Note: the PDK is modified. The flow below ran on ASAP7 with modified .lib files, in which the cells' delays, pin capacitances and power were randomly rescaled. The results are therefore not those of the original ASAP7. The other PDK files (.lef, .gds, wire RC) are unchanged.

--- src/rtl/rt_block_write_seq.sv ---
// rt_block_write_seq
//   Buffers one real-time block-write packet (NUM_CHAN per-channel command
//   quads plus a trailing trigger/control quad) and replays it as a
//   sequenced register-write burst on the bw_* port set. The top level
//   muxes the bw_* signals onto the register bus while bw_write_en=1.
//
//   Compile-time option: define RT_WRITE_TIMEOUT_EN to abandon a partial
//   packet (channel quads seen, no trigger) after TIMEOUT_CYCLES idle
//   cycles. Without it a partial packet waits indefinitely.
//
// Ports
//   sysclk, reset      clock, synchronous active-high reset
//   rt_wen/waddr/wdata real-time quad stream (one cycle per quad)
//   rt_overrun_clr     clears the sticky overrun flag
//   bw_write_en        this block owns the write bus
//   bw_reg_waddr/wdata {chan, offset} address and data of the write
//   bw_reg_wen         single-register write strobe
//   bw_blk_wstart/wen  start / end of block strobes
//   rt_busy            burst in progress
//   rt_overrun         sticky: a quad arrived during a burst and was dropped
//   rt_pkt_count       completed bursts (wrapping)

module rt_block_write_seq #(
    parameter int          NUM_CHAN       = 4,
    parameter logic [3:0]  DAC_OFFSET     = 4'h1,
    parameter logic [7:0]  CTRL_ADDR      = 8'h00,
    parameter int          TIMEOUT_CYCLES = 4096
) (
    input  logic        sysclk,
    input  logic        reset,
    input  logic        rt_wen,
    input  logic [3:0]  rt_waddr,
    input  logic [31:0] rt_wdata,
    input  logic        rt_overrun_clr,
    output logic        bw_write_en,
    output logic [7:0]  bw_reg_waddr,
    output logic [31:0] bw_reg_wdata,
    output logic        bw_reg_wen,
    output logic        bw_blk_wen,
    output logic        bw_blk_wstart,
    output logic        rt_busy,
    output logic        rt_overrun,
    output logic [15:0] rt_pkt_count
);

    if (NUM_CHAN < 1 || NUM_CHAN > 14) begin : g_bad_num_chan
        $error("rt_block_write_seq: NUM_CHAN must be in 1..14");
    end
    if (TIMEOUT_CYCLES < 2) begin : g_bad_timeout
        $error("rt_block_write_seq: TIMEOUT_CYCLES must be >= 2");
    end

    localparam logic [3:0] NCH  = 4'(NUM_CHAN);
    localparam logic [3:0] LAST = 4'(NUM_CHAN - 1);

    typedef enum logic [2:0] {
        S_IDLE, S_COLLECT, S_START, S_CH_SETUP,
        S_CH_WEN, S_CTRL_SETUP, S_CTRL_WEN, S_BLK_END
    } state_t;

    state_t              state_q, state_d;
    logic [3:0]          c_q, c_d;
    logic [31:0]         buf_q [NUM_CHAN];
    logic [NUM_CHAN-1:0] recv_q;
    logic [31:0]         ctrl_q;
    logic                ovr_q;
    logic [15:0]         cnt_q;

    logic        cap, accept, trig, drop, tmo_fire;
    logic [31:0] cur_buf;
    logic        cur_sel;

    // Quads are only accepted while no burst is running.
    assign cap    = (state_q == S_IDLE) || (state_q == S_COLLECT);
    assign accept = cap && rt_wen && (rt_waddr < NCH);
    assign trig   = cap && rt_wen && (rt_waddr == NCH);
    assign drop   = rt_wen && !cap;

    // Buffer entry and selection for the channel currently being replayed.
    always_comb begin
        cur_buf = '0;
        cur_sel = 1'b0;
        for (int i = 0; i < NUM_CHAN; i++) begin
            if (c_q == 4'(i)) begin
                cur_buf = buf_q[i];
                cur_sel = recv_q[i] && buf_q[i][31];
            end
        end
    end

`ifdef RT_WRITE_TIMEOUT_EN
    localparam int TW = $clog2(TIMEOUT_CYCLES);
    logic [TW-1:0] tmo_q;

    // Counts idle cycles in COLLECT; any accepted quad restarts it.
    assign tmo_fire = (state_q == S_COLLECT) && !accept && !trig &&
                      (tmo_q == TW'(TIMEOUT_CYCLES - 1));

    always_ff @(posedge sysclk) begin
        if (reset)                                 tmo_q <= '0;
        else if (state_q != S_COLLECT || accept)   tmo_q <= '0;
        else if (!tmo_fire)                        tmo_q <= tmo_q + 1'b1;
    end
`else
    assign tmo_fire = 1'b0;
`endif

    // State register
    always_ff @(posedge sysclk) begin
        if (reset) begin
            state_q <= S_IDLE;
            c_q     <= '0;
        end else begin
            state_q <= state_d;
            c_q     <= c_d;
        end
    end

    // Next-state logic
    always_comb begin
        state_d = state_q;
        c_d     = c_q;
        case (state_q)
            S_IDLE: begin
                if (trig)        state_d = S_START;
                else if (accept) state_d = S_COLLECT;
            end
            S_COLLECT: begin
                if (trig)          state_d = S_START;
                else if (tmo_fire) state_d = S_IDLE;
            end
            S_START: begin
                c_d     = '0;
                state_d = S_CH_SETUP;
            end
            S_CH_SETUP: begin
                if (cur_sel) begin
                    state_d = S_CH_WEN;
                end else begin
                    c_d     = c_q + 4'd1;
                    state_d = (c_q == LAST) ? S_CTRL_SETUP : S_CH_SETUP;
                end
            end
            S_CH_WEN: begin
                c_d     = c_q + 4'd1;
                state_d = (c_q == LAST) ? S_CTRL_SETUP : S_CH_SETUP;
            end
            S_CTRL_SETUP: state_d = S_CTRL_WEN;
            S_CTRL_WEN:   state_d = S_BLK_END;
            S_BLK_END:    state_d = S_IDLE;
            default:      state_d = S_IDLE;
        endcase
    end

    // Output decode: the bus is driven purely from the state, so a reset
    // mid-burst releases it on the very next edge.
    always_comb begin
        bw_write_en   = 1'b0;
        bw_blk_wstart = 1'b0;
        bw_reg_wen    = 1'b0;
        bw_blk_wen    = 1'b0;
        bw_reg_waddr  = '0;
        bw_reg_wdata  = '0;
        case (state_q)
            S_START: begin
                bw_write_en   = 1'b1;
                bw_blk_wstart = 1'b1;
            end
            S_CH_SETUP, S_CH_WEN: begin
                bw_write_en  = 1'b1;
                bw_reg_waddr = {c_q + 4'd1, DAC_OFFSET};
                bw_reg_wdata = cur_buf;
                bw_reg_wen   = (state_q == S_CH_WEN);
            end
            S_CTRL_SETUP, S_CTRL_WEN: begin
                bw_write_en  = 1'b1;
                bw_reg_waddr = CTRL_ADDR;
                bw_reg_wdata = ctrl_q;
                bw_reg_wen   = (state_q == S_CTRL_WEN);
            end
            S_BLK_END: begin
                bw_write_en = 1'b1;
                bw_blk_wen  = 1'b1;
            end
            default: ;
        endcase
    end

    assign rt_busy      = !cap;
    assign rt_overrun   = ovr_q;
    assign rt_pkt_count = cnt_q;

    // Packet buffers, overrun flag and burst counter
    always_ff @(posedge sysclk) begin
        if (reset) begin
            for (int i = 0; i < NUM_CHAN; i++) buf_q[i] <= '0;
            recv_q <= '0;
            ctrl_q <= '0;
            ovr_q  <= 1'b0;
            cnt_q  <= '0;
        end else begin
            if (accept) begin
                for (int i = 0; i < NUM_CHAN; i++) begin
                    if (rt_waddr == 4'(i)) begin
                        buf_q[i]  <= rt_wdata;
                        recv_q[i] <= 1'b1;
                    end
                end
            end
            if (trig) ctrl_q <= rt_wdata;
            if (state_q == S_BLK_END || tmo_fire) recv_q <= '0;
            // A drop in the same cycle as a clear keeps the flag set.
            if (drop)                ovr_q <= 1'b1;
            else if (rt_overrun_clr) ovr_q <= 1'b0;
            if (state_q == S_BLK_END) cnt_q <= cnt_q + 16'd1;
        end
    end

endmodule
--- config.mk ---
export PLATFORM = asap7
export DESIGN_NAME = rt_block_write_seq
export DESIGN_NICKNAME = d
export VERILOG_FILES = /design/src/rtl/rt_block_write_seq.sv
export SDC_FILE = /design/constraint.sdc
export NUM_CORES = 1
export LEC_CHECK = 0
export ABC_AREA = 1
export ABC_CLOCK_PERIOD_IN_PS = 100
export BC_NLDM_LIB_FILES = /design/modified/asap7sc7p5t_AO_RVT_FF_nldm_211120.lib /design/modified/asap7sc7p5t_INVBUF_RVT_FF_nldm_220122.lib /design/modified/asap7sc7p5t_OA_RVT_FF_nldm_211120.lib /design/modified/asap7sc7p5t_SIMPLE_RVT_FF_nldm_211120.lib /design/modified/asap7sc7p5t_SEQ_RVT_FF_nldm_220123.lib
export BUFFER_PORTS_ARGS = -buffer_cell BUFx2_ASAP7_75t_R
export CAP_MARGIN = 20
export CORE_UTILIZATION = 54
export CORNER = BC
export CTS_CLUSTER_SIZE = 12
export DETAILED_ROUTE_END_ITERATION = 7
export PLACE_DENSITY = 0.78
export SLEW_MARGIN = 30
export SYNTH_ARGS = -nofsm -noshare
export SYNTH_HDL_FRONTEND = slang
export SYNTH_SLANG_ARGS = --single-unit
export TNS_END_PERCENT = 5
--- constraint.sdc ---
# times in ps, capacitances in fF
create_clock -name sysclk -period 100 [get_ports sysclk]
set_input_delay 10 -clock sysclk [delete_from_list [all_inputs] [get_ports sysclk]]
set_output_delay 10 -clock sysclk [all_outputs]
set_load 0.5 [all_outputs]
--- asap7_excerpts/config.mk ---
# From asap7/config.mk (excerpt)
# A value set with ?= is a default, which the design's own settings replace.
export DONT_USE_CELLS          = *x1p*_ASAP7* *xp*_ASAP7*
export DONT_USE_CELLS          += SDF* ICG*
export PLACE_DENSITY ?= 0.60
export MIN_ROUTING_LAYER       ?= M2
export MIN_CLK_ROUTING_LAYER   ?= M4
export MAX_ROUTING_LAYER       ?= M7
--- asap7_excerpts/tech.lef ---
# From asap7/lef/asap7_tech_1x_201209.lef (excerpt)
LAYER M2
  TYPE ROUTING ;
  DIRECTION HORIZONTAL ;
  WIDTH 0.018 ;
  PITCH 0.045 0.036 ;
END M2
LAYER M3
  TYPE ROUTING ;
  DIRECTION VERTICAL ;
  PITCH 0.036 ;
  WIDTH 0.018 ;
END M3
LAYER M4
  TYPE ROUTING ;
  DIRECTION HORIZONTAL ;
  PITCH 0.048 ;
  WIDTH 0.024 ;
END M4
LAYER M5
  TYPE ROUTING ;
  DIRECTION VERTICAL ;
  PITCH 0.048 ;
  WIDTH 0.024 ;
END M5
LAYER M6
  TYPE ROUTING ;
  DIRECTION HORIZONTAL ;
  PITCH 0.064 ;
  WIDTH 0.032 ;
END M6
LAYER M7
  TYPE ROUTING ;
  DIRECTION VERTICAL ;
  PITCH 0.064 ;
  WIDTH 0.032 ;
  TYPE ROUTING ;
  DIRECTION VERTICAL ;
END M7
# From asap7/lef/asap7sc7p5t_28_R_1x_220121a.lef (excerpt)
SITE asap7sc7p5t
  CLASS CORE ;
  SIZE 0.054 BY 0.270 ;
END asap7sc7p5t
--- asap7_excerpts/setRC.tcl ---
# From asap7/setRC.tcl (excerpt)
# Resistance in kohm and capacitance in fF, per um of wire. Final timing uses extracted values instead.
set_layer_rc -layer M2 -resistance 4.62311E-02 -capacitance 1.84542E-01
set_layer_rc -layer M3 -resistance 3.63251E-02 -capacitance 1.53955E-01
set_layer_rc -layer M4 -resistance 2.03083E-02 -capacitance 1.89434E-01
set_layer_rc -layer M5 -resistance 1.93005E-02 -capacitance 1.71593E-01
set_layer_rc -layer M6 -resistance 1.18619E-02 -capacitance 1.76146E-01
set_layer_rc -layer M7 -resistance 1.25311E-02 -capacitance 1.47030E-01
set_wire_rc -signal -resistance 3.23151E-02 -capacitance 1.73323E-01
set_wire_rc -clock -resistance 5.13971E-02 -capacitance 1.44549E-01
--- asap7_excerpts/modified/cells.lib ---
/* modified .lib: these are not the original PDK's values */
/* An excerpt, not the whole library; the values are the modified ones that the flow read. It holds,
   for a selection of cell families, the type with the most total area after synthesis (run 1). It
   also covers part of the worst setup path after layout (run 1). Some of that path's arcs have
   their delay table, with only the index points near the path's slews and loads. Of an arc's
   conditions, only those that set its delay on the path are kept. Further tables are examples, with
   their first few index points only. Units and nominal conditions, the same in each file, are given
   once. Other cells, attributes and tables are omitted. */
/* /design/modified/asap7sc7p5t_AO_RVT_FF_nldm_211120.lib (modified) */
library (asap7sc7p5t_AO_RVT_FF_nldm_211120) {
  delay_model : table_lookup;
  capacitive_load_unit (1,ff);
  leakage_power_unit : "1pW";
  time_unit : "1ps";
  voltage_unit : "1V";
  nom_voltage : 0.77;
  lu_table_template (delay_template_7x7_x1) {
    variable_1 : input_net_transition;
    variable_2 : total_output_net_capacitance;
  }
  power_lut_template (power_template_7x7_x1) {
    variable_1 : input_transition_time;
    variable_2 : total_output_net_capacitance;
  }
  cell (AO21x1_ASAP7_75t_R) {
    area : 0.08748;
    pin (Y) {
      direction : output;
      function : "(A1 * A2) + (B)";
      timing () {
        related_pin : "B";
        timing_sense : positive_unate;
        timing_type : combinational;
        when : "(!A1 * A2)";
        cell_fall (delay_template_7x7_x1) {
          index_1 ("5, 10");
          index_2 ("1.44, 2.88, 5.76");
          values ( \
            "16.8255, 20.5421, 27.3218", \
            "17.9197, 21.6253, 28.4154" \
          );
        }
      }
    }
    pin (A1) {
      direction : input;
      capacitance : 0.446406;
    }
    pin (A2) {
      direction : input;
      capacitance : 0.456605;
    }
    pin (B) {
      direction : input;
      capacitance : 0.456813;
    }
  }
  cell (AOI22x1_ASAP7_75t_R) {
    area : 0.1458;
    leakage_power () {
      value : 65.0326;
    }
    pin (Y) {
      direction : output;
      function : "(!A1 * !B1) + (!A1 * !B2) + (!A2 * !B1) + (!A2 * !B2)";
      internal_power () {
        related_pin : "B2";
        when : "(!A1 * !A2 * B1)";
        rise_power (power_template_7x7_x1) {
          index_1 ("5, 10");
          index_2 ("0.72, 1.44");
          values ( \
            "0.565251, 0.572432", \
            "0.553911, 0.561296" \
          );
        }
      }
    }
    pin (A1) {
      direction : input;
      capacitance : 0.863215;
    }
    pin (A2) {
      direction : input;
      capacitance : 0.961171;
    }
    pin (B1) {
      direction : input;
      capacitance : 0.794297;
    }
    pin (B2) {
      direction : input;
      capacitance : 0.898963;
    }
  }
}
/* /design/modified/asap7sc7p5t_INVBUF_RVT_FF_nldm_220122.lib (modified) */
library (asap7sc7p5t_INVBUF_RVT_FF_nldm_211120) {
  lu_table_template (delay_template_7x7_x1) {
    variable_1 : input_net_transition;
    variable_2 : total_output_net_capacitance;
  }
  power_lut_template (power_template_7x7_x1) {
    variable_1 : input_transition_time;
    variable_2 : total_output_net_capacitance;
  }
  cell (BUFx2_ASAP7_75t_R) {
    area : 0.0729;
    leakage_power () {
      value : 56.5361;
    }
    pin (Y) {
      direction : output;
      function : "A";
      timing () {
        related_pin : "A";
        timing_sense : positive_unate;
        timing_type : combinational;
        cell_rise (delay_template_7x7_x1) {
          index_1 ("10, 20, 40");
          index_2 ("1.44, 2.88");
          values ( \
            "9.2, 10.6764", \
            "10.9489, 12.4161", \
            "13.3233, 14.8378" \
          );
        }
      }
    }
    pin (A) {
      direction : input;
      capacitance : 0.438552;
    }
  }
  cell (INVx1_ASAP7_75t_R) {
    area : 0.04374;
    leakage_power () {
      value : 22.5052;
    }
    pin (Y) {
      direction : output;
      function : "!A";
      internal_power () {
        related_pin : "A";
        rise_power (power_template_7x7_x1) {
          index_1 ("5, 10");
          index_2 ("0.72, 1.44");
          values ( \
            "0.143625, 0.14792", \
            "0.138286, 0.140871" \
          );
        }
      }
    }
    pin (A) {
      direction : input;
      capacitance : 0.499113;
    }
  }
  cell (INVx2_ASAP7_75t_R) {
    area : 0.05832;
    pin (Y) {
      direction : output;
      function : "!A";
      timing () {
        related_pin : "A";
        timing_sense : negative_unate;
        timing_type : combinational;
        cell_rise (delay_template_7x7_x1) {
          index_1 ("5, 10");
          index_2 ("1.44, 2.88");
          values ( \
            "3.71728, 5.19469", \
            "4.77086, 6.48225" \
          );
        }
      }
    }
    pin (A) {
      direction : input;
      capacitance : 0.963928;
    }
  }
}
/* /design/modified/asap7sc7p5t_OA_RVT_FF_nldm_211120.lib (modified) */
library (asap7sc7p5t_OA_RVT_FF_nldm_211120) {
  lu_table_template (delay_template_7x7_x1) {
    variable_1 : input_net_transition;
    variable_2 : total_output_net_capacitance;
  }
  cell (OA22x2_ASAP7_75t_R) {
    area : 0.1458;
    leakage_power () {
      value : 77.139;
    }
    pin (Y) {
      direction : output;
      function : "(A1 * B1) + (A1 * B2) + (A2 * B1) + (A2 * B2)";
    }
    pin (A1) {
      direction : input;
      capacitance : 0.555841;
    }
    pin (A2) {
      direction : input;
      capacitance : 0.591128;
    }
    pin (B1) {
      direction : input;
      capacitance : 0.512515;
    }
    pin (B2) {
      direction : input;
      capacitance : 0.562567;
    }
  }
  cell (OAI22x1_ASAP7_75t_R) {
    area : 0.1458;
    pin (Y) {
      direction : output;
      function : "(!A1 * !A2) + (!B1 * !B2)";
      timing () {
        related_pin : "B2";
        timing_sense : negative_unate;
        timing_type : combinational;
        when : "(A1 * A2 * !B1)";
        cell_rise (delay_template_7x7_x1) {
          index_1 ("5, 10");
          index_2 ("0.72, 1.44");
          values ( \
            "6.72807, 8.11395", \
            "7.82025, 9.21626" \
          );
        }
      }
    }
    pin (A1) {
      direction : input;
      capacitance : 1.08985;
    }
    pin (A2) {
      direction : input;
      capacitance : 1.21502;
    }
    pin (B1) {
      direction : input;
      capacitance : 1.00499;
    }
    pin (B2) {
      direction : input;
      capacitance : 1.13683;
    }
  }
}
/* /design/modified/asap7sc7p5t_SIMPLE_RVT_FF_nldm_211120.lib (modified) */
library (asap7sc7p5t_SIMPLE_RVT_FF_nldm_250407) {
  lu_table_template (delay_template_7x7) {
    variable_1 : input_net_transition;
    variable_2 : total_output_net_capacitance;
  }
  cell (AND3x1_ASAP7_75t_R) {
    area : 0.08748;
    cell_leakage_power : 54.1651;
    leakage_power () {
      value : 54.1651;
    }
    pin (Y) {
      direction : output;
      function : "(A * B * C)";
      timing () {
        related_pin : "A";
        timing_sense : positive_unate;
        timing_type : combinational;
        cell_rise (delay_template_7x7) {
          index_1 ("5, 10, 20");
          index_2 ("0.72, 1.44, 2.88");
          values ( \
            "8.33789, 9.69301, 12.007", \
            "9.0026, 10.3502, 12.6605", \
            "10.3202, 11.6749, 13.9925" \
          );
        }
      }
    }
    pin (A) {
      direction : input;
      capacitance : 0.509591;
    }
    pin (B) {
      direction : input;
      capacitance : 0.477709;
    }
    pin (C) {
      direction : input;
      capacitance : 0.503425;
    }
  }
  cell (NAND2x1_ASAP7_75t_R) {
    area : 0.08748;
    cell_leakage_power : 45.2741;
    leakage_power () {
      value : 45.2741;
    }
    pin (Y) {
      direction : output;
      function : "(!A) + (!B)";
      timing () {
        related_pin : "B";
        timing_sense : negative_unate;
        timing_type : combinational;
        cell_fall (delay_template_7x7) {
          index_1 ("5, 10, 20");
          index_2 ("0.72, 1.44");
          values ( \
            "4.52086, 5.88258", \
            "5.53099, 7.1617", \
            "6.69856, 8.86322" \
          );
        }
      }
    }
    pin (A) {
      direction : input;
      capacitance : 0.798445;
    }
    pin (B) {
      direction : input;
      capacitance : 0.799607;
    }
  }
  cell (NOR2x1_ASAP7_75t_R) {
    area : 0.08748;
    cell_leakage_power : 36.2396;
    leakage_power () {
      value : 36.2396;
    }
    pin (Y) {
      direction : output;
      function : "(!A * !B)";
      timing () {
        related_pin : "B";
        timing_sense : negative_unate;
        timing_type : combinational;
        cell_fall (delay_template_7x7) {
          index_1 ("5, 10, 20, 40");
          index_2 ("0.72, 1.44, 2.88");
          values ( \
            "3.40111, 4.47691, 6.52599", \
            "4.18531, 5.35267, 7.42173", \
            "5.19807, 6.74164, 9.21008", \
            "6.55856, 8.56497, 11.8044" \
          );
        }
      }
    }
    pin (A) {
      direction : input;
      capacitance : 1.00228;
    }
    pin (B) {
      direction : input;
      capacitance : 1.01585;
    }
  }
  cell (TIELOx1_ASAP7_75t_R) {
    area : 0.04374;
    cell_leakage_power : 0.726705;
    leakage_power () {
      value : 0.726705;
    }
    pin (L) {
      direction : output;
      function : "0";
    }
  }
  cell (XOR2x2_ASAP7_75t_R) {
    area : 0.16038;
    cell_leakage_power : 88.3232;
    leakage_power () {
      value : 88.3232;
    }
    pin (Y) {
      direction : output;
      function : "(A * !B) + (!A * B)";
      timing () {
        related_pin : "A";
        timing_sense : non_unate;
        timing_type : combinational;
        cell_rise (delay_template_7x7) {
          index_1 ("5, 10, 20");
          index_2 ("1.44, 2.88");
          values ( \
            "12.4396, 13.8318", \
            "13.2298, 14.6242", \
            "14.604, 15.9996" \
          );
        }
      }
    }
    pin (A) {
      direction : input;
      capacitance : 0.886285;
    }
    pin (B) {
      direction : input;
      capacitance : 0.962749;
    }
  }
}
/* /design/modified/asap7sc7p5t_SEQ_RVT_FF_nldm_220123.lib (modified) */
library (asap7sc7p5t_SEQ_RVT_FF_nldm_220123) {
  lu_table_template (delay_template_7x7) {
    variable_1 : input_net_transition;
    variable_2 : total_output_net_capacitance;
  }
  power_lut_template (passive_power_template_7x1) {
    variable_1 : input_transition_time;
  }
  cell (DFFHQNx1_ASAP7_75t_R) {
    area : 0.2916;
    leakage_power () {
      value : 75.349;
    }
    pin (QN) {
      direction : output;
      function : "IQN";
      timing () {
        related_pin : "CLK";
        timing_sense : non_unate;
        timing_type : rising_edge;
        cell_rise (delay_template_7x7) {
          index_1 ("5, 10");
          index_2 ("1.44, 2.88");
          values ( \
            "30.4107, 34.877", \
            "31.6678, 36.1392" \
          );
        }
      }
    }
    pin (CLK) {
      direction : input;
      capacitance : 0.53767;
      internal_power () {
        when : "(!D * !QN)";
        fall_power (passive_power_template_7x1) {
          index_1 ("5, 10");
          values ( \
            "0.430663, 0.427187" \
          );
        }
      }
    }
    pin (D) {
      direction : input;
      capacitance : 0.639991;
    }
    ff (IQN,IQNN) {
      clocked_on : "CLK";
      next_state : "!D";
    }
  }
}
(results with the modified .lib)
# Word level (Yosys, flattened, before mapping)
# Memories as Yosys holds them, arrays and structs flattened.
# Index checks and enable logic that the tools add are counted.
# totals
regBits,60
latchBits,0
ram_bits,128
mem_bits_ro,0
inputBits,40
output_inout_bits,62
elab_cells,105
memories,1
# classes
add_sub_neg,2
multipliers,0
div_mod_pow,0
order_cmp,1
eq_ne,17
shift,0
n_mux,46
bitwise,4
n_reduce_logical,25
# memory_table
name,depth,width,rd,rd_clocked_by_memory_dff,write_ports,line_no,rtl
buf_q,4,32,4,0,4,63,logic [31:0] buf_q [NUM_CHAN];
# op_table
op,n
$mux 32,8
$pmux 32 s2,1
$mux 1,27
$pmux 3 s8,1
$add 16x1->16 const B,1
$eq 4x2->1 const B,4
$mux 3,5
$eq 3x3->1 const B,4
$pmux 4 s3,1
$reduce_and 2->1,6
$eq 4x1->1 const B,2
$logic_and 1x1->1,8
$logic_not 4->1,2
$mux 8,1
$eq 3x2->1 const B,2
$reduce_or 2->1,3
$reduce_or 6->1,1
$add 4x1->4 const B,1
$eq 4x3->1 const B,1
$lt 4x3->1 const B,1
$mux 4,1
$ne 2x2->1 const B,2
$or 1x1->1,4
$eq 3x1->1 const B,1
other kinds (7),7

# Depth between registers and ports, before layout
# Gate-level depths: netlist (run 1).
# depth
ltp_word,8
depth_mapped,9
ltp_nobuf,9

# Worst setup path before layout (run 1)
# No wires, ideal clock.
# synth_timing
path_type,register to register
start,register c_q[0]
end,register c_q[1]
setup_ps,12.2
arrival_ps,103.2
required_ps,87.8
setup_slack_ps,-15.4
path_stages_with_launch,10
n_path_buf,0
synth_period_minus_slack_ps,115.4
path_cell_list,DFFHQNx1 > INVx1 > NOR2x1 > AND2x2 > AND3x1 > NOR2x1 > AND3x1 > NOR2x2 > AND2x2 > NOR2x1
# synth_via
elab_chain_len,7
# synth_rtl
item,line_no,rtl
from (decl),62,"logic [3:0] c_q, c_d;"
from (signal assigned),112,c_q <= '0;
from (signal assigned),115,c_q <= c_d;
$logic_not 4->1,84,if (c_q == 4'(i)) begin
$mux 1 (4 in series),84,
$ne 2x2->1 (no source line),n/a,
$reduce_and 2->1 (no source line),n/a,
# Parallel ways exist; a longest one is shown, timed or not. The select of a mux whose other input is x is not followed.
# A chain may end at the register's enable or synchronous reset.

# Final worst setup path (run 1)
# layout_timing
start,register state_q[1]
end,output bw_reg_wdata[23]
# layout_via
elab_chain_len,3
# layout_rtl
item,line_no,rtl
from (decl),61,"state_t state_q, state_d;"
from (signal assigned),114,state_q <= state_d;
$eq 3x3->1 / $eq 3x2->1 (equally long branches),164,case (state_q)
$reduce_or 2->1,n/a,
$pmux 32 s2 *,164,
to (decl),37,"output logic [31:0] bw_reg_wdata,"
# Mark *: on every way between the ends. The rest lies on a longest branch, timed or not.

# Cells and area after synthesis (run 1), for the excerpt's cell types
# synth_cells_by_type
cell_type,n,total_area_um2
DFFHQNx1,188,54.821
AOI22x1,128,18.662
INVx1,212,9.273
AND3x1,84,7.348
INVx2,122,7.115
NAND2x1,78,6.823
OA22x2,32,4.666
OAI22x1,32,4.666
BUFx2,56,4.082
NOR2x1,34,2.974
AO21x1,6,0.525
XOR2x2,1,0.160
TIELOx1,1,0.044
other types (17),151,19.945
all cells,1125,141.105

# Cell delays on the worst setup path of the routed design (run 1)
# Loads are pin plus wire capacitance. Wire resistance can move a delay away from a plain table lookup.
# layout_path_start
path_type,register to output
launch_clk_at_ps,34.6
# layout_path_arcs
cell_type,arc,edges,wire_delay_in_ps,input_transition_ps,load_cap_fF,cell_delay_ps
DFFHQNx1,CLK to QN,rise to rise,0.0,8.7,2.53,34.6
NOR2x1,B to Y,rise to fall,0.3,19.8,1.88,7.4
INVx2,A to Y,fall to rise,0.2,9.2,1.71,4.9
NAND2x1,B to Y,rise to fall,0.2,5.9,0.68,4.6
AO21x1,B to Y,fall to fall,0.1,5.9,2.24,18.9
BUFx3,A to Y,fall to fall,0.3,14.5,6.83,12.2
BUFx4f,A to Y,fall to fall,1.9,11.8,5.12,10.4
OAI22x1,B2 to Y,fall to rise,0.7,7.1,0.63,7.0
BUFx2,A to Y,rise to rise,0.1,12.0,0.69,8.8
# layout_capture
arrival_ps,147.2
required_ps,90.0
setup_slack_ps,-57.2

(results with the modified .lib)
==> results.md, run 1 <==
* Clock Power Share at 0.459
* Largest net degree at the start of global routing at 22
* Final setup vio count at 224
* Number of global-route vias before repair at 9585
* Reg2Reg Setup Slack at -19 ps
* Worst hold stages at 4
* Worst Skew at 2.96 ps
* Critical path class: flop to output port
* Root Driver: BUFx4
* GRT Util Overall at 0.108
* Worst setup margin at -57.2 ps
* Post-synthesis sequential area ratio at 0.389
* DR vias at 10100
* Data arrival, critical path at 147 ps
* Rows at 59
* Final hold violation count at 0
* Share of layout cells above drive strength 1 at 0.454
* PD cells at 23800 nW/um2
* Reg clk slew, reported paths at 9 ps
* Clk buf depth at 2
* Total gr overflow at 0
* Worst-path fanout max at 4
* CP max stage cell: DFFHQNx1
* Final Wtd Congestion at 0.557
* Core area at 256 um2
* Initial Utilization at 0.550
* Vias per inst at 6.77
* H-tree levels at 4
* Rel. slew slack at 0.900
* CTS tree: done
* Port Buffers at 98
* Dpl hpwl at 2020 um
* DR WL/cell at 1.94 um
* Int Pwr at 2600 uW
* Post-Synthesis Cells at 1125
* Sequential share of power at 0.428
* Maximum clock rate at 6360 MHz
* Placed cell count at 1344
* Die H at 18.2 um
* M4 Routed Length at 298 um
* Failing checks: negative setup slack
* Filler cells at 1195
* Routed Antenna Nets at 0
* Delay-heaviest family, CP: buffers and inverters
* Initial DRC Count at 178
* M3 routed WL at 1460 um
* Synth top area cells: DFFHQNx1, AOI22x1, INVx1
* Hold Crit Class: input pin to flop
* Mean area per synthesized cell at 0.125 um2
* Critical R2R Capture: ctrl_q[16]
* WL final at 2900 um
* First-pass GRT wire length at 4600 um
* Non-filler instance count after layout at 1497
* VDD IR max at 12.5 mV
* Netlist cell types at 30
* Total power at 4070 uW
* Area growth, synth to finish at 20.9%
* Required time worst endpoint at 90 ps
* Number of cells on the worst reg-to-reg path at 7
* IO Pins at 102
* Worst hold path endpoint: recv_q[0]
* Die W at 18.2 um
* Tcrit/Tclk final at 1.57
* N_diodes at 0
* Final worst path period need at 157 ps
* Worst skew pair latency at 36 ps
* Post-synth top area cell: DFFHQNx1
* Switch share at 0.360
* Top cell type's share of synthesized area at 0.389
* Yosys reg bits at 188
* Clock Sinks at 188
* Leak at 0.0779 uW
* Outcome: complete, but fails checks
* Area of the mapped netlist at 141 um2
* Worst Tran Pin Value at 32.1 ps
* Max cap viols at 0
* Final count of pins violating max slew at 0
* Synth warn at 1
* Die area at 330 um2
* Gate power share at 0.113
* FF-to-FF Start: state_q[1]
* Worst hold start: rt_waddr[1]
* WP buf/inv at 4
* Delay of the slowest critical-path stage at 35 ps
* DRC viols at 0
* DRT Pass-1 Iters at 4
* # nets final at 1408
* Num CTS Buffers at 17
* Wl on M2 at 1080 um
* Crit path cell chain: NOR2x1 -> INVx2 -> NAND2x1 -> AO21x1 -> BUFx3 -> BUFx4f -> OAI22x1 -> BUFx2
* P_sw at 1460 uW
* RSZ-0062 raised after global routing: yes
* Startpoint Class: flop
* Worst setup EP type: output port
[worst min-delay path: stages]
cell,delay [ps]
BUFx2,7
NOR2x1,6
AND2x4,7
OA211x2,15
[logic make-up (layout without fill, tap and decap cells)]
group,count (synthesis),after routing,synth area share
DFF,188,188,0.389
buffers and inverters,438,690,0.200
AOI/OAI and AO/OA,252,252,0.246
xor gates and xnor gates,1,1,0.00114
other,1,3,0.000310
and+or+nand+nor,245,245,0.164
[timing repair]
item / CTS / global route
setup buffers: 6 / 10
gates cloned: 1 / 3
hold buffers: 102 / 1
gates resized for setup: 61 / 34
endpoints found under the setup margin: 234 / 238
endpoints found under the hold margin: 169 / 2
pin swaps: 94 / 50
[metal layers]
metal | share of wire | global-route usage | vias up
M1 | - | - | 4015
M2 | 0.37 | 0.249 | 5453
M3 | 0.50 | 0.226 | 587
M4 | 0.10 | 0.0235 | 80
M5 | 0.023 | 0.0232 | 0
M6 | 0 | 0 | 0
M7 | 0 | 0 | -
[flip-flops by register name, indices dropped and copies added, names as in the netlist]
signal / count
c_q: 4
recv_q: 4
ctrl_q: 32
buf_q: 128
state_q: 3
rt_pkt_count: 16
rt_overrun: 1
[final cells by class]
class                   count  area, um2  area share
inverters                 335       16.8      0.0982
multi-input cells         498       59.5       0.349
repair buffers            325       29.8       0.175
clock buffers              18       3.60      0.0211
flip-flops and latches    188       54.8       0.321
clock inverters            12       2.52      0.0148
well taps                 118       3.44      0.0202
tie cells                   3      0.131    0.000769
[per-stage QoR]
step,setup slack [ps],setup TNS (ps),hold WS [ps],utilization,instance area [um2]
final,-57.2,-4290,2.79,0.666,171
after global routing,-63.1,-5077,0.873,0.666,171
after CTS,-55.2,-3955,0.147,0.657,168
after detailed placement,-19.3,-2152,22.2,0.593,152
after global placement,-17.4,-1927,22.3,0.593,152
after floorplan,-9.60,-1398,13.8,-,142
[placed cells by master (no fill, tap or decap), drive strengths merged]
cell     netlist  routed
NOR3           3       3
OA22          32      32
BUF          103     343
INV          335     342
XOR2           1       1
AOI22        128     128
AND3          89      89
NOR2          43      43
AND2          22      22
TIELO          1       3
OA21           7       7
AOI21          2       2
OA211         38      38
DFFHQN       188     188
OAI21          7       7
AO21           6       6
AND4           7       7
OAI22         32      32
NAND2         81      81
CKINVDC        0       5
[worst max path at each step]
| stage | endpoint | cells past startpoint | slack (ps) | from |
|---|---|---|---|---|
| after floorplan | c_q[0] | 9 | -10 | c_q[3] |
| after global placement | bw_reg_wdata[18] | 8 | -17 | state_q[1] |
| after detailed placement | bw_reg_wdata[18] | 8 | -19 | state_q[1] |
| after CTS | bw_reg_wdata[23] | 8 | -55 | c_q[0] |
| after global routing | bw_reg_wdata[23] | 8 | -63 | state_q[1] |
| final | bw_reg_wdata[23] | 8 | -57 | state_q[1] |
[synthesized netlist by cell type (all sizes together)]
master and n:
AND2 22, AND3 89, AND4 7, AO21 6
AOI21 2, AOI22 128, BUF 103, DFFHQN 188
INV 335, NAND2 81, NOR2 43, NOR3 3
OA21 7, OA211 38, OA22 32, OAI21 7
OAI22 32, TIELO 1, XOR2 1
[power groups by stage]
stage	sequential, uW	clock [uW]	combinational (uW)
global placement	1780	0	377
finish	1740	1870	461
global route	1740	1960	484
floorplan	1780	0	323
CTS	1740	1880	450
detailed placement	1780	0	380
(Power assumes the default switching activity.)
==> run 2, diff against run 1 <==
--- a/config.mk
+++ b/config.mk
@@ -10,11 +10,13 @@
 export BC_NLDM_LIB_FILES = /design/modified/asap7sc7p5t_AO_RVT_FF_nldm_211120.lib /design/modified/asap7sc7p5t_INVBUF_RVT_FF_nldm_220122.lib /design/modified/asap7sc7p5t_OA_RVT_FF_nldm_211120.lib /design/modified/asap7sc7p5t_SIMPLE_RVT_FF_nldm_211120.lib /design/modified/asap7sc7p5t_SEQ_RVT_FF_nldm_220123.lib
 export BUFFER_PORTS_ARGS = -buffer_cell BUFx2_ASAP7_75t_R
 export CAP_MARGIN = 20
-export CORE_UTILIZATION = 54
+export CELL_PAD_IN_SITES_DETAIL_PLACEMENT = 0
+export CELL_PAD_IN_SITES_GLOBAL_PLACEMENT = 2
+export CORE_UTILIZATION = 35
 export CORNER = BC
 export CTS_CLUSTER_SIZE = 12
 export DETAILED_ROUTE_END_ITERATION = 7
-export PLACE_DENSITY = 0.78
+export PLACE_DENSITY_LB_ADDON = 0.1
 export SLEW_MARGIN = 30
 export SYNTH_ARGS = -nofsm -noshare
 export SYNTH_HDL_FRONTEND = slang
(results with the modified .lib)
==> results.md, run 2 (synthesis gave the netlist of run 1 again) <==
* Outcome: complete, but fails checks
* Failing checks: negative setup slack
* Worst Skew at 4.00 ps (+1.04 ps)
* Required time worst endpoint at 90 ps (about the same)
* Number of global-route vias before repair at 9324 (-2.7%)
* Multi-input combinational cell area at 59.4 um2 (-0.27%)
* Area growth, synth to finish at 21.8%
* First-pass GRT wire length at 5130 um (+12%)
* H-tree levels at 4 (unchanged)
* Reg2Reg Setup Slack at -21 ps (about the same)
* Tcrit/Tclk final at 1.58 (+0.0116)
* VDD IR max at 9.56 mV (-24%)
* Num CTS Buffers at 17 (unchanged)
* DR WL/cell at 2.20 um (+14%)
* Most common cell after layout, fill and taps aside: INVx1
* Reg clk slew, reported paths at 12 ps (+4 ps)
* CTS tree: done
* RSZ-0062 raised after global routing: yes
* Worst Tran Pin Value at 30.0 ps (-2.05 ps)
* Root Driver: BUFx4
* Core area at 400 um2 (+56%)
* Worst setup margin at -58.4 ps (-1.16 ps)
* Clk buf depth at 2 (unchanged)
* Fin Setup TNS at -4668 ps (-378 ps)
* Rows at 74 (+25%)
* WL final at 3390 um (+17%)
* Placed cell count at 1397 (+3.9%)
* Vias per inst at 6.50 (-3.9%)
* Leak at 0.0784 uW (+0.65%)
* Final count of pins violating max slew at 0 (unchanged)
* Initial DRC Count at 94 (-47%)
* Worst-path fanout max at 7 (+3)
* Final hold violation count at 0 (unchanged)
* Flip-flop count of the largest register after layout at 128 (unchanged)
* # nets final at 1419 (+0.78%)
* Dpl hpwl at 2420 um (+20%)
* Maximum clock rate at 6310 MHz (-0.73%)
* Filler cells at 2139 (+79%)
* Die area at 487 um2 (+48%)
* Final Wtd Congestion at 0.553 (-0.70%)
* Worst setup EP type: output port
* GRT Util Overall at 0.0858 (-0.0217)
* Core Util, Final at 0.429 (-0.236)
* Total power at 4130 uW (+1.6%)
* Flip-flop and latch area at 54.8 um2 (unchanged)
* Clock Sinks at 188 (unchanged)
* Worst skew pair latency at 38 ps (+2 ps)
* PD cells at 24000 nW/um2 (+0.89%)
* DRT Pass-1 Iters at 6 (+2)
* Hold Crit Class: input pin to flop
* Final setup vio count at 235 (+4.9%)
* Total gr overflow at 0 (unchanged)
* Most frequent cells in the layout: INVx1, DFFHQNx1, BUFx2, INVx2, AOI22x1
* DRC viols at 0 (unchanged)
* Startpoint Class: flop
* Largest net degree at the start of global routing at 27 (+23%)
* Port Buffers at 98 (unchanged)
* Max cap viols at 0 (unchanged)
* Initial Utilization at 0.353 (-0.198)
* DR vias at 10000 (-1.2%)
* Final worst path period need at 158 ps (+1.16 ps)
* Share of layout cells above drive strength 1 at 0.458 (+0.00366)
* Number of cells on the worst reg-to-reg path at 7 (unchanged)
* Non-filler instance count after layout at 1540 (+2.9%)
* IO Pins at 102 (unchanged)
* Data arrival, critical path at 148 ps (about the same)
* Hold slack at 3.08 ps (+0.282 ps)
* Die W at 22.1 um (+22%)
* Routed Antenna Nets at 0 (unchanged)
* Worst hold stages at 6 (+2)
* Critical path class: flop to output port
* Rel. slew slack at 0.906 (+0.00641)
* Largest Register: buf_q
* Die H at 22.1 um (+22%)
* N_diodes at 0 (unchanged)
-- run 2: final timing paths --
| kind | startpoint | end |
|---|---|---|
| setup / recovery | state_q[1] | bw_reg_wdata[3] |
| hold / removal | rt_wdata[14] | buf_q[1][14] |
| setup reg to reg | state_q[1] | ctrl_q[25] |
| hold reg to reg | rt_pkt_count[14] | rt_pkt_count[14] |
-- run 2: what timing repair did --
item,4_1_cts,5_1_grt
gates cloned,0,1
pin swaps,41,52
endpoints found under the hold margin,167,0
endpoints found under the setup margin,241,243
hold buffers,102,0
resized for setup,69,23
setup buffers,4,4
-- run 2: layout make-up --
class | instances | area share
clock buffer | 21 | 0.0274
timing repair buffer | 336 | 0.178
clock inverter | 11 | 0.00662
tie | 3 | 0.000763
tap | 148 | 0.0251
inverter | 335 | 0.0975
sequential | 188 | 0.319
multi-input combinational | 498 | 0.345
-- run 2: where the power goes --
group | switching [uW] | internal [uW]
registers | 19.4 | 1720
clock network | 1090 | 834
logic | 288 | 177
total | 1400 | 2730
-- run 2: metrics by stage --
step / cell area [um2] / setup slack (ps)
floorplan: 142 / -9.60
global placement: 155 / -21.2
detailed placement: 155 / -20.3
CTS: 171 / -59.4
global route: 172 / -64.1
finish: 172 / -58.4
-- run 2: worst max-delay path: stages, from the launching register on --
cell	delay (ps)
DFFHQNx1	32
BUFx3	10
BUFx6f	8
AO21x1	17
BUFx3	11
BUFx6f	10
OAI22x1	9
BUFx3	8
-- run 2: metal layers --
layer / GRT usage / up-vias / wire, um
M1: - / 4039 / -
M2: 0.210 / 5583 / 1570
M4: 0.0232 / 80 / 161
M6: 0 / 0 / 0
M3: 0.168 / 312 / 1590
M5: 0.0169 / 2 / 67
M7: 0 / - / 0
==> run 3, diff against run 2 <==
--- a/config.mk
+++ b/config.mk
@@ -21,4 +21,4 @@
 export SYNTH_ARGS = -nofsm -noshare
 export SYNTH_HDL_FRONTEND = slang
 export SYNTH_SLANG_ARGS = --single-unit
-export TNS_END_PERCENT = 5
+export TNS_END_PERCENT = 100
(results with the modified .lib)
==> results.md, run 3 (synthesis gave the netlist of run 1 again) <==
* Outcome: complete, but fails checks
* Failing checks: negative setup slack
* Final worst path period need at 159 ps (+0.526 ps)
* Port Buffers at 98 (unchanged)
* Required time worst endpoint at 90 ps (about the same)
* # nets final at 1504 (+6.0%)
* Initial DRC Count at 171 (+82%)
* N_diodes at 0 (unchanged)
* Max cap viols at 0 (unchanged)
* Final hold violation count at 0 (unchanged)
* Share of layout cells above drive strength 1 at 0.518 (+0.0603)
* DRT Pass-1 Iters at 4 (-2)
* Flip-flop and latch area at 54.8 um2 (unchanged)
* Rel. slew slack at 0.900 (-0.00586)
* Most common cell after layout, fill and taps aside: INVx1
* Hold Crit Class: input pin to flop
* Die W at 22.1 um (unchanged)
* Flip-flop count of the largest register after layout at 128 (unchanged)
* Clk buf depth at 2 (unchanged)
* Final Wtd Congestion at 0.545 (-1.3%)
* Final setup vio count at 229 (-2.6%)
* Gate power share at 0.123 (+0.011)
* Reg clk slew, reported paths at 9 ps (-4 ps)
* Switch share at 0.344 (+0.00509)
* Vias per inst at 6.43 (-1.1%)
* Routed Antenna Nets at 0 (unchanged)
* IO Pins at 102 (unchanged)
* Final count of pins violating max slew at 0 (unchanged)
* Num CTS Buffers at 17 (unchanged)
* Most frequent cells in the layout: INVx1, DFFHQNx1, BUFx2, BUFx3, INVx2
* Worst skew pair latency at 37 ps (about the same)
* Die area at 487 um2 (unchanged)
* P_sw at 1490 uW (+6.7%)
* Worst Skew at 2.87 ps (-1.13 ps)
* Core Util, Final at 0.478 (+0.0481)
* Number of global-route vias before repair at 9862 (+5.8%)
* Area growth, synth to finish at 35.5%
* Multi-input combinational cell area at 62.4 um2 (+5.2%)
* Largest net degree at the start of global routing at 20 (-26%)
* VDD IR max at 9.70 mV (+1.4%)
* WL final at 3740 um (+10%)
* Critical path class: flop to output port
* Root Driver: BUFx4
* Worst-path fanout max at 7 (unchanged)
* Data arrival, critical path at 149 ps (about the same)
* DR WL/cell at 2.30 um (+4.5%)
* Tcrit/Tclk final at 1.59 (+0.00526)
* Rows at 74 (unchanged)
* Core area at 400 um2 (unchanged)
* Leak at 0.0974 uW (+24%)
* Int Pwr at 2850 uW (+4.3%)
* Fin Setup TNS at -6577 ps (-1909 ps)
* Die H at 22.1 um (unchanged)
* Clock Power Share at 0.476 (+0.010)
* GRT Util Overall at 0.0952 (+0.00939)
* Largest Register: buf_q
* DR vias at 10500 (+4.3%)
* DRC viols at 0 (unchanged)
* H-tree levels at 4 (unchanged)
* Dpl hpwl at 2400 um (-0.78%)
* Startpoint Class: flop
* First-pass GRT wire length at 5610 um (+9.4%)
* RSZ-0062 raised after global routing: yes
* Filler cells at 2194 (+2.6%)
* Maximum clock rate at 6290 MHz (-0.33%)
* Worst setup EP type: output port
* Total gr overflow at 0 (unchanged)
* PD cells at 22700 nW/um2 (-5.5%)
* Worst setup margin at -58.9 ps (-0.526 ps)
* CTS tree: done
* Initial Utilization at 0.353 (unchanged)
* Clock Sinks at 188 (unchanged)
* Sequential share of power at 0.401 (-0.020)
* Worst Tran Pin Value at 31.9 ps (+1.87 ps)
## run 3: per-stage QoR
step	hold slack [ps]	power (uW)	setup WS, ps	instance area, um2	instances
after global placement	22.4	2190	-22.8	157	1406
final	3.87	4340	-58.9	191	1625
after detailed placement	22.2	2190	-23.9	157	1406
after floorplan	13.8	2110	-9.60	144	1127
after CTS	0.957	4390	-61.7	188	1607
after global routing	1.30	4500	-67.6	191	1625
## run 3: timing repair
| item | 4_1_cts | 5_1_grt |
|---|---|---|
| endpoints found under the hold margin | 173 | 0 |
| hold buffers | 102 | 0 |
| cloned | 22 | 1 |
| setup buffers | 47 | 28 |
| pin swaps | 133 | 97 |
| resized for setup | 247 | 50 |
| setup endpoints to repair | 241 | 241 |
## run 3: worst max-delay path, stage by stage (launching register included)
cell,delay (ps)
DFFHQNx1,31
BUFx3,10
AND2x4,7
NAND2x2,12
BUFx6f,11
OA22x2,13
AND3x1,9
OAI22x1,6
BUFx3,8
## run 3: worst paths after layout
path                          from               end  slack [ps]  cells past startpoint
setup reg to reg        state_q[1]      buf_q[1][18]         -31                     10
setup / recovery            c_q[1]  bw_reg_wdata[18]         -59                      8
hold / removal              rt_wen        rt_overrun           4                      5
hold reg to reg   rt_pkt_count[14]  rt_pkt_count[14]          33                      3
## run 3: area by class of cell
class | count | share of cell area
clock buffers | 23 | 0.0265
repair buffers | 420 | 0.237
tie cells | 3 | 0.000686
multi-input cells | 498 | 0.327
inverters | 335 | 0.0887
flip-flops and latches | 188 | 0.287
repair inverters | 1 | 0.000763
well taps | 148 | 0.0226
clock inverters | 9 | 0.0101
## run 3: routing by layer
metal	vias up	GRT usage	share of wire	wire length (um)
M3	307	0.193	0.49	1850
M4	90	0.0198	0.044	166
M6	0	0	0	0
M7	-	0	0	0
M2	5845	0.228	0.44	1640
M1	4209	-	-	-
M5	0	0.0229	0.024	91
## run 3: power by group through the flow
stage	logic [uW]	registers, uW	clock network [uW]
floorplan	327	1780	0
global placement	411	1780	0
detailed placement	411	1780	0
CTS	530	1750	2110
global route	566	1740	2190
finish	534	1740	2070
